$ cat src/rtl/cgra_config_loader.sv
// cgra_config_loader: serializes host words MSB-first into a CGRA config chain
// with a clk/2 chain clock, and captures the old chain contents for readback.
module cgra_config_loader #(
    parameter int size      = 32,
    parameter int CHAIN_LEN = 71
) (
    input  logic            clk,
    input  logic            reset,
    input  logic            start,
    input  logic [size-1:0] cfg_word,
    input  logic            cfg_valid,
    output logic            cfg_ready,
    output logic            config_clk,
    output logic            config_reset,
    output logic            config_in,
    input  logic            config_out,
    output logic [size-1:0] rb_word,
    output logic            rb_valid,
    output logic            busy,
    output logic            done
);
    localparam int CW = $clog2(size + 1);
    localparam int RW = $clog2(CHAIN_LEN + 1);

    typedef enum logic [2:0] {IDLE, CLR, LOAD, SHIFT, DONE} state_t;

    state_t          state;
    logic [size-1:0] shreg, rb_sh;
    logic [CW-1:0]   bcnt;
    logic [RW-1:0]   rem;
    logic            ph, clr_c;
    logic            last_bit, word_end;

    assign last_bit     = rem == RW'(1);
    assign word_end     = last_bit || bcnt == CW'(size - 1);
    assign cfg_ready    = state == LOAD;
    assign config_reset = state == CLR;
    assign done         = state == DONE;
    assign busy         = state != IDLE;

    // config_in is set one cycle ahead so it is stable around each config_clk rise
    always_ff @(posedge clk) begin
        if (reset) begin
            state      <= IDLE;
            shreg      <= '0;
            rb_sh      <= '0;
            rb_word    <= '0;
            rb_valid   <= 1'b0;
            config_clk <= 1'b0;
            config_in  <= 1'b0;
            bcnt       <= '0;
            rem        <= '0;
            ph         <= 1'b0;
            clr_c      <= 1'b0;
        end else begin
            rb_valid <= 1'b0;
            rb_word  <= '0;
            case (state)
                IDLE: begin
                    clr_c <= 1'b0;
                    if (start) state <= CLR;
                end
                CLR: begin
                    clr_c <= 1'b1;
                    rem   <= RW'(CHAIN_LEN);
                    if (clr_c) state <= LOAD;
                end
                LOAD: if (cfg_valid) begin
                    shreg     <= cfg_word;
                    config_in <= cfg_word[size-1];
                    bcnt      <= '0;
                    ph        <= 1'b0;
                    state     <= SHIFT;
                end
                SHIFT: if (!ph) begin
                    ph         <= 1'b1;
                    config_clk <= 1'b1;
                    rb_sh      <= {rb_sh[size-2:0], config_out};
                end else begin
                    ph         <= 1'b0;
                    config_clk <= 1'b0;
                    shreg      <= {shreg[size-2:0], 1'b0};
                    rem        <= rem - RW'(1);
                    bcnt       <= bcnt + CW'(1);
                    if (word_end) begin
                        // partial final word is left-aligned, low bits zero
                        rb_word  <= rb_sh << (CW'(size) - (bcnt + CW'(1)));
                        rb_valid <= 1'b1;
                        state    <= last_bit ? DONE : LOAD;
                        if (last_bit) config_in <= 1'b0;
                    end else begin
                        config_in <= shreg[size-2];
                    end
                end
                DONE: state <= IDLE;
                default: state <= IDLE;
            endcase
        end
    end
endmodule

$ cat config.mk
export PLATFORM = ihp-sg13g2
export DESIGN_NAME = cgra_config_loader
export DESIGN_NICKNAME = d
export VERILOG_FILES = /design/src/rtl/cgra_config_loader.sv
export SDC_FILE = /design/constraint.sdc
export NUM_CORES = 1
export LEC_CHECK = 0
export BUFFER_PORTS_ARGS = -buffer_cell sg13g2_buf_2
export CORE_MARGIN = 35
export CORE_UTILIZATION = 50
export DETAILED_ROUTE_END_ITERATION = 6
export PLACE_DENSITY = 0.71
export SYNTH_ARGS = -nofsm -noshare
export SYNTH_HDL_FRONTEND = slang
export SYNTH_SLANG_ARGS = --single-unit
$ cat constraint.sdc
create_clock -name clk -period 3.2 [get_ports clk]
set_clock_uncertainty 0.2 [all_clocks]
set_input_delay 0.32 -clock clk [delete_from_list [all_inputs] [get_ports clk]]
set_output_delay 0.32 -clock clk [all_outputs]
set_load 0.05 [all_outputs]
======== Yosys cells after proc, flatten, opt, wreduce, memory -nomap -nowiden ========
Index checks and enable logic that the tools add are counted.
word-level totals
  register bits after elaboration ......... 116
  output and inout bits ................... 39
operators by class
  $add $sub $neg .......................... 3
  equal/unequal tests ..................... 12
  shift-type cells ........................ 1
  multiplexer cells ....................... 25
  bitwise logic cells ..................... 3
  reductions and logical operators ........ 14
operators with widths
  kind                                               number
  2-to-1 mux 31 bit                                  2
  one-hot mux 31 bit (2 select lines)                1
  << shifter 32 x 6 -> 32 bit                        1
  2-to-1 mux 3 bit                                   6
  one-hot mux 7 bit (2 select lines)                 1
  2-to-1 mux 6 bit                                   2
  one-hot mux 3 bit (4 select lines)                 1
  one-hot mux 6 bit (2 select lines)                 1
  != test 2 bit (second input constant)              4
  == test 7 x 1 -> 1 bit (second input constant)     1
  2-to-1 mux 1 bit                                   7
  2-to-1 mux 7 bit                                   1
  subtractor 7 x 1 -> 7 bit (second input constant)  1
  adder 6 x 1 -> 6 bit (second input constant)       1
  == test 3 x 2 -> 1 bit (second input constant)     2
  == test 6 x 5 -> 1 bit (second input constant)     1
  one-hot mux 1 bit (2 select lines)                 3
  AND reduction 2 bit                                3
  nonzero test 2 bit                                 3
  subtractor 6 bit (first input constant)            1
  AND reduction 5 bit                                1
  AND reduction 4 bit                                1
  OR reduction 4 bit                                 1
  == test 3 x 1 -> 1 bit (second input constant)     1
  9 further kinds                                    11

======== Depth between registers and ports, before layout ========
Gate-level depths: netlist of the first run.
  word-level depth ........................ 5
  mapped depth ............................ 8
  mapped depth without buffers ............ 5

======== Least setup slack after synthesis of the first run ========
No wires, ideal clock.
  path type ............................... register to register
  start point ............................. register bcnt[1]
  end point ............................... register rb_word[16]
  setup time .............................. 0.125 ns
  data arrival time ....................... 0.990 ns
  required time ........................... 2.875 ns
  setup slack ............................. 1.885 ns
  cell stages (with the launch flop) ...... 8
  path buffers ............................ 3
  clock period less this slack ............ 1.315 ns
  cells stage by stage .................... dfrbpq_1 > buf_8 > buf_8 > buf_8 > mux4_1 > mux2_1 > a221oi_1 > a21oi_1
between the ends
  word-level cells in the longest chain between the ends .. 4
  elaborated cells on any way between the ends .. 7
  those cells by class .................... 2 x add/sub; 1 x eq/ne; 1 x shift; 1 x bitwise; 2 x reduce/logical
RTL lines
  item                                                          line  text
  start: declaration                                            29    logic [CW-1:0] bcnt;
  start signal: assignment                                      84    bcnt <= bcnt + CW'(1);
  branches (longest 4 deep; another with adder 6 x 1 -> 6 bit)  n/a
  end signal: assignment                                        87    rb_word <= rb_sh << (CW'(size) - (bcnt + CW'(1)));
  end: declaration                                              17    output logic [size-1:0] rb_word,
Several ways; the timed one is not identified.
A chain may end at the register's enable or synchronous reset.

======== Final worst setup path of the first run ========
  start point ............................. register bcnt[1]
  end point ............................... register rb_word[30]
The elaborated chain is that of the path after synthesis.

==> results of run 1 <==
==> sequential cells by signal, indices dropped and copies added, names as in the netlist <==
signal      count
rb_sh          32
rb_word        32
shreg          31
rem             7
bcnt            6
state           3
clr_c           1
config_clk      1
config_in       1
ph              1
rb_valid        1
==> path summary, 6_finish.rpt <==
path,startpoint,to,cells past startpoint
worst max-delay path,bcnt[1],rb_word[30],7
worst min-delay path,start,state[1],3
worst max register to register,bcnt[1],rb_word[30],7
worst min register to register,rb_sh[31],rb_sh[31],2
==> cell usage in the layout, fill, tap and decap left out, drive strengths merged, types with 12 or more instances in the layout <==
cell,count
buf,198
dfrbpq,116
tiehi,116
nor2,95
nand2,94
mux2,80
a21oi,60
nor3,38
o21ai,30
mux4,26
inv,26
nand3,16
nor2b,16
a22oi,15
and2,14
nand2b,12
==> critical path: stages (launching register included) <==
cell	delay [ps]
dfrbpq_1	260
buf_1	260
buf_1	250
buf_1	220
mux4_1	180
mux4_1	210
nand2_1	70
a21oi_1	160
==> logic make-up after synthesis <==
group,after synthesis,synth area share [%]
simple gates,314,20.4
compound gates,121,9.37
flops,116,44.3
mux,106,19.0
buf+inv,92,6.81
other cells,1,0.0566
==> per-stage QoR <==
| step | cell area, um^2 | setup WS (ps) |
|---|---|---|
| after CTS | 15700 | 1210 |
| final | 15700 | 1240 |
| after global placement | 14100 | 1320 |
| after global routing | 15700 | 1090 |
| after floorplan | 13700 | 1890 |
| after detailed placement | 14100 | 1260 |
==> timing repair <==
| action | CTS | global route |
|---|---|---|
| resized for setup | 0 | 0 |
| endpoints found under the hold margin | 4 | 0 |
| setup endpoints to repair | 0 | 0 |
| setup buffers | 0 | 0 |
| hold buffers | 3 | 0 |
==> routing by layer <==
metal / global-route usage [%] / routed length, um
Metal2: 15.4 / 12900
Metal3: 10.3 / 11400
Metal4: 0.00823 / 572
Metal5: 0 / 0
==> cell type report <==
type	count	area (um^2)	share of cell area (%)
timing repair buffer	152	1270	8.07
sequential	116	5680	36.2
tie	116	842	5.36
multi-input combinational	541	6270	39.9
clock inverter	12	65.3	0.416
clock buffer	49	1500	9.57
inverter	14	78.0	0.497
==> where the power goes <==
part | switching (W) | total [W] | internal (W)
Combinational | 0.000334 | 0.000565 | 0.000231
Sequential | 0.0000585 | 0.00220 | 0.00214
Clock | 0.000587 | 0.00208 | 0.00149
Total | 0.000980 | 0.00484 | 0.00386
==> flow_summary.json, run 1 <==
{
  "end_kind": "flip-flop",
  "cts-root-buf": "buf_8",
  "min_path_type": "in -> reg",
  "cts_sinks": 116,
  "leakage_nw": 658,
  "grt_pass1_wl_um": 39000,
  "final_nets": 1027,
  "dieWidth_um": 230,
  "fillers": 1254,
  "critPathKind": "reg -> reg",
  "grt_antenna_before_repair": 0,
  "cts_tree": "done",
  "critical_path.max_fanout": 8,
  "dieArea_mm2": 0.0530,
  "area_growth_pct": 22.4,
  "cts_buffers": 49,
  "period_needed_ps": 1970,
  "grt_max_degree": 17,
  "post-route-util_pct": 63.4,
  "violations": "fanout limit",
  "post-synth-top-count-cell": "dfrbpq_1",
  "vias": 5827,
  "start_util_pct": 51.8,
  "maxSlewViolCount": 0,
  "ant_nets": 0,
  "antenna_cells": 0,
  "yosysTopAreaCell": "dfrbpq_1",
  "synth_area_mm2": 0.0128,
  "worstMarginPinSlew_ps": 548,
  "ys_types": 36,
  "max-cap-violations": 0,
  "grt_overflow": 0,
  "rsz0062_at_grt": "no",
  "finalHoldViolCount": 0,
  "fmax_ghz": 0.509,
  "timing.hold.ws_ps": 21.1,
  "cts_max_level": 5,
  "grt_pass1_vias": 6082,
  "powerDensity_mw_per_mm2": 308,
  "num_rows": 41,
  "postRouteWirelength_um": 24900,
  "post-route-period-util_pct": 61.4,
  "reg2reg_slack_ps": 1240,
  "netlist.area_leader.share_pct": 44.3,
  "drt_iter0_drc": 273,
  "ir_worst_vdd_mv": 9.78,
  "drive_gt1_share_pct": 13.6,
  "drc_errors": 0,
  "fin_cells": 1000,
  "path_clk_slew_ps": 30,
  "crit_required_ps": 3220,
  "fin_total_pwr_w": 0.00484,
  "finalSetupViolations": 0,
  "ios": 76,
  "clock_latency_ps": 370,
  "synth-seq-cells": 116,
  "slew_headroom_pct": 78.2,
  "postSynthCellCount": 750,
  "synth.area.top_cells": "dfrbpq_1, mux2_1, mux4_1",
  "arrival_ps": 1990,
  "dpl.cell_count": 936,
  "synth_seq_area_share_pct": 44.3,
  "ys.flop_type": "dfrbpq_1",
  "avgSynthCellArea_um2": 17.1,
  "taps": 0,
  "port_buffers": 75,
  "worstSetupStartpointType": "flip-flop",
  "grtUsageTotal_pct": 6.31,
  "synthTopCellsByCount": "dfrbpq_1, nand2_1, nor2_1",
  "fanout_violations": 1,
  "synth_warnings": 1,
  "gp_congestion": 0.501,
  "status": "finished with violations",
  "core-area_mm2": 0.0248,
  "cts_buffer_depth": 3,
  "viasPerCell": 5.83,
  "post_drt_wl_per_cell_um": 24.9,
  "place_hpwl_um": 18800,
  "die_height_um": 230,
  "firstDrtPassIters": 4,
  "fin_setup_tns_ps": 0
}
Note: power is estimated with default switching activity, not from simulation.
==> run 2, diff against run 1 <==
Settings changed: PLACE_DENSITY 0.71 to 0.73.
Clock period 3.2 ns to 1.77 ns, I/O delays scaled along.
==> run 2 against run 1 <==
  * The flow still finishes with violations (fanout limit)
  * Via count increased by 5.1%
  * Die area is the same
  * Non-clock buffer count up 50
  * Largest power group unchanged
  * Highest routed layer is now Metal5
==> flow_summary.json, run 2 (synthesis gave the netlist of run 1 again) <==
{
  "ant_nets": 0,
  "powerDensity_mw_per_mm2": 539,
  "fmax_ghz": 0.623,
  "drt_iter0_drc": 303,
  "ios": 76,
  "taps": 0,
  "multiInputGateArea_mm2": 0.00627,
  "setup_ws_ps": 165,
  "cts_buffers": 49,
  "fin_setup_tns_ps": 0,
  "cts_setup_buffers": 0,
  "fin_area_mm2": 0.0165,
  "vias": 6123,
  "final_cell_mix": "dfrbpq_1, tiehi, nand2_1",
  "cts_buffer_depth": 3,
  "grt_overflow": 0,
  "core-area_mm2": 0.0248,
  "highest_layer": "Metal5",
  "grt_pass1_wl_um": 40100,
  "wl_metal3_um": 11600,
  "status": "finished with violations",
  "area_growth_pct": 28.5,
  "gp_congestion": 0.508,
  "post-route-period-util_pct": 90.7,
  "dieWidth_um": 230,
  "wl_metal4_um": 1100,
  "port_buffers": 75,
  "worstMarginPinSlew_ps": 293,
  "ir_worst_vdd_mv": 8.39,
  "min_path_type": "reg -> reg",
  "postRouteWirelength_um": 26100,
  "fillers": 1180,
  "grtUsageTotal_pct": 6.52,
  "rsz0062_at_grt": "no",
  "reg2reg_slack_ps": 160,
  "cts_tree": "done",
  "leakage_nw": 630,
  "cts_max_level": 5,
  "worstSetupStartpointType": "flip-flop",
  "firstDrtPassIters": 5,
  "start_util_pct": 51.8,
  "period_needed_ps": 1610,
  "post_drt_wl_per_cell_um": 24.8,
  "viasPerCell": 5.83,
  "antenna_cells": 0,
  "metal2_length_um": 13300,
  "dieArea_mm2": 0.0530,
  "critical_path.max_fanout": 8,
  "violations": "fanout limit",
  "critPathKind": "reg -> reg",
  "final-seq-area_mm2": 0.00568,
  "cts-root-buf": "buf_8",
  "clock_latency_ps": 370,
  "path_clk_slew_ps": 30,
  "grt_pass1_vias": 6246,
  "drive_gt1_share_pct": 14.2,
  "end_kind": "flip-flop",
  "cts_sinks": 116,
  "grt_max_degree": 17,
  "die_height_um": 230,
  "pre_cts_ws_ps": 177,
  "place_hpwl_um": 19300,
  "finalHoldViolCount": 0,
  "max-cap-violations": 0,
  "crit_required_ps": 1810,
  "top_regs": "rb_sh x32, rb_word x32, shreg x31",
  "grt_antenna_before_repair": 0,
  "post-route-util_pct": 66.6,
  "drc_errors": 0,
  "maxSlewViolCount": 0,
  "slew_headroom_pct": 88.3,
  "fanout_violations": 1,
  "arrival_ps": 1650,
  "finalSetupViolations": 0,
  "post_dp_cell_area_mm2": 0.0143,
  "final_nets": 1077,
  "num_rows": 41
}
[run 2: layout make-up]
cell class,instances,share of cell area (%)
clock buffers,49,9.12
clock inverters,12,0.396
inverters,14,0.473
multi-input cells,541,38.0
flip-flops and latches,116,34.5
tie cells,116,5.11
repair buffers,202,12.4
[run 2: path summary, 6_finish.rpt]
path                 endpoint      from  cells after the start
setup / recovery  rb_word[27]   bcnt[1]                      7
hold / removal       shreg[0]  shreg[0]                      2
setup reg to reg  rb_word[27]   bcnt[1]                      7
hold reg to reg      shreg[0]  shreg[0]                      2
[run 2: metrics by stage]
| stage | power [W] | hold WS [ps] | instances |
|---|---|---|---|
| after floorplan | 0.00479 | 72.7 | 865 |
| after global placement | 0.00506 | 81.9 | 953 |
| after detailed placement | 0.00508 | 86.2 | 953 |
| after CTS | 0.00892 | 92.4 | 1050 |
| after global routing | 0.00922 | 115 | 1050 |
| final | 0.00889 | 88.9 | 1050 |
[run 2: worst max-delay path, stage by stage (launching register included)]
cell      delay [ps]
dfrbpq_1         280
buf_2            180
buf_1            180
mux2_1           210
mux2_1           140
a21oi_1           90
a21o_1           130
a21oi_1           60
[run 2: power by group]
group | switching (W) | total, W | internal [W]
logic | 0.000662 | 0.00116 | 0.000498
clock network | 0.00106 | 0.00375 | 0.00269
registers | 0.000102 | 0.00398 | 0.00387
[run 2: layer usage]
metal	global-route usage [%]	vias to the layer above
Metal5	0	-
Metal4	0.173	4
Metal3	10.6	171
Metal2	15.8	2754
Metal1	-	3194
[run 2: repair_timing]
item                                   4_1_cts  5_1_grt
resized for setup                            0        0
setup endpoints to repair                    0        0
endpoints found under the hold margin       44        0
hold buffers                                36        0
==> run 3, diff against run 2 <==
Settings changed: CORE_UTILIZATION 50 to 40, PLACE_DENSITY 0.73 to default.
==> run 3 against run 2 <==
  * The flow still finishes with violations (fanout limit)
  * Register-to-register slack about the same
  * Routed wire length increased by 0.31%
  * Combinational power about the same
  * Non-clock buffer count increased by 4
  * Clock power about the same
  * Final cell count increased by 0.38%
  * Worst hold slack improved by 12 ps
  * Worst setup slack got worse by 18 ps
  * Critical endpoint is now done
  * First-iteration DRC count decreased by 23%
  * Global-route usage decreased by 0.97 points
==> flow_summary.json, run 3 (synthesis gave the netlist of run 1 again) <==
{
  "critPathKind": "reg -> out",
  "wl_metal3_um": 11500,
  "core-area_mm2": 0.0311,
  "ir_worst_vdd_mv": 7.29,
  "rr_endpoint": "rb_word[24]",
  "gp_congestion": 0.509,
  "cts_sinks": 116,
  "ant_nets": 0,
  "hold_start": "shreg[0]",
  "dieArea_mm2": 0.0621,
  "die_height_um": 249,
  "port_buffers": 75,
  "critical_path.max_fanout": 8,
  "cts-resized-gates": 0,
  "ios": 76,
  "start_util_pct": 41.2,
  "end_kind": "output port",
  "taps": 0,
  "status": "finished with violations",
  "area_growth_pct": 28.4,
  "arrival_ps": 1250,
  "cts_buffer_depth": 3,
  "ff2ff_path_depth": 6,
  "finalSetupViolations": 0,
  "antenna_cells": 0,
  "postRouteWirelength_um": 26200,
  "grtUsageTotal_pct": 5.55,
  "grt_pass1_vias": 6194,
  "worstSetupStartpointType": "flip-flop",
  "worstMarginPinSlew_ps": 366,
  "firstDrtPassIters": 4,
  "powerDensity_mw_per_mm2": 538,
  "final_cell_mix": "dfrbpq_1, tiehi, nand2_1",
  "leakage_nw": 1010,
  "grt_max_degree": 17,
  "slew_headroom_pct": 85.4,
  "finalHoldViolCount": 0,
  "fanout_violations": 1,
  "grt_pass1_wl_um": 40600,
  "final_nets": 1081,
  "drc_errors": 0,
  "multiInputGateArea_mm2": 0.00627,
  "place_hpwl_um": 19700,
  "reg2reg_slack_ps": 170,
  "cts_tree": "done",
  "period_needed_ps": 1620,
  "metal2_length_um": 14000,
  "r2r_start": "bcnt[1]",
  "drive_gt1_share_pct": 14.6,
  "grt_overflow": 0,
  "cts_buffers": 49,
  "rsz0062_at_grt": "no",
  "violations": "fanout limit",
  "min_path_type": "reg -> reg",
  "hold_end": "shreg[0]",
  "final-seq-area_mm2": 0.00568,
  "fillers": 1747,
  "max-cap-violations": 0,
  "top_regs": "rb_sh x32, rb_word x32, shreg x31",
  "dieWidth_um": 249,
  "crit_required_ps": 1390,
  "timing.hold.ws_ps": 101,
  "whs_path_depth": 2,
  "post_drt_wl_per_cell_um": 24.8,
  "wl_metal4_um": 633,
  "cts-root-buf": "buf_8",
  "post-route-period-util_pct": 91.7,
  "path_clk_slew_ps": 20,
  "fmax_ghz": 0.616,
  "vias": 6008,
  "maxSlewViolCount": 0,
  "drt_iter0_drc": 232,
  "clock_latency_ps": 370,
  "grt_antenna_before_repair": 0,
  "fin_setup_tns_ps": 0,
  "cts_max_level": 5,
  "viasPerCell": 5.70,
  "num_rows": 46
}
run 3: where the power goes:
| group | internal, W | switching (W) |
|---|---|---|
| clock network | 0.00269 | 0.00107 |
| registers | 0.00387 | 0.0000964 |
| logic | 0.000492 | 0.000646 |
run 3: worst max-delay path by stage:
stage | startpoint | endpoint | slack [ps] | depth (start not counted)
3_5_place_dp | bcnt[1] | rb_word[24] | 180 | 6
3_3_place_gp | bcnt[1] | rb_word[24] | 200 | 6
5_1_grt | state[0] | done | 60 | 5
4_1_cts | state[1] | ph | 130 | 6
6_report | state[0] | done | 150 | 5
2_1_floorplan | bcnt[1] | rb_word[16] | 460 | 7
run 3: through the flow:
| step | instance area, um^2 | power [W] | setup slack, ps | utilization, % | std cells |
|---|---|---|---|---|---|
| after floorplan | 13700 | 0.00479 | 455 | - | 865 |
| after global placement | 14300 | 0.00504 | 200 | 45.9 | 953 |
| after detailed placement | 14300 | 0.00506 | 182 | 45.9 | 953 |
| after CTS | 16500 | 0.00890 | 132 | 52.8 | 1051 |
| after global routing | 16500 | 0.00921 | 59.1 | 52.9 | 1054 |
| final | 16500 | 0.00887 | 146 | 52.9 | 1054 |
run 3: critical path, cell delays in order (launching register included):
cell	delay, ps
dfrbpq_1	190
buf_1	150
buf_1	160
nor2_1	110
and2_1	110
buf_2	150
run 3: what timing repair did:
item                                    CTS  global route
hold buffers                             37             0
setup buffers                             0             3
endpoints found under the hold margin    39             0
endpoints found under the setup margin    0             1
run 3: layout make-up:
type / count / share of cell area [%]
tie cells: 116 / 5.11
repair buffers: 206 / 12.4
inverters: 14 / 0.473
flip-flops and latches: 116 / 34.5
clock buffers: 49 / 9.13
clock inverters: 12 / 0.396
multi-input cells: 541 / 38.0
run 3: routing by layer:
metal,global-route usage (%),part of all wire [%],up-vias
Metal1,-,-,3202
Metal2,13.9,54,2716
Metal3,8.84,44,90
Metal4,0,2.4,0
Metal5,0,0,-
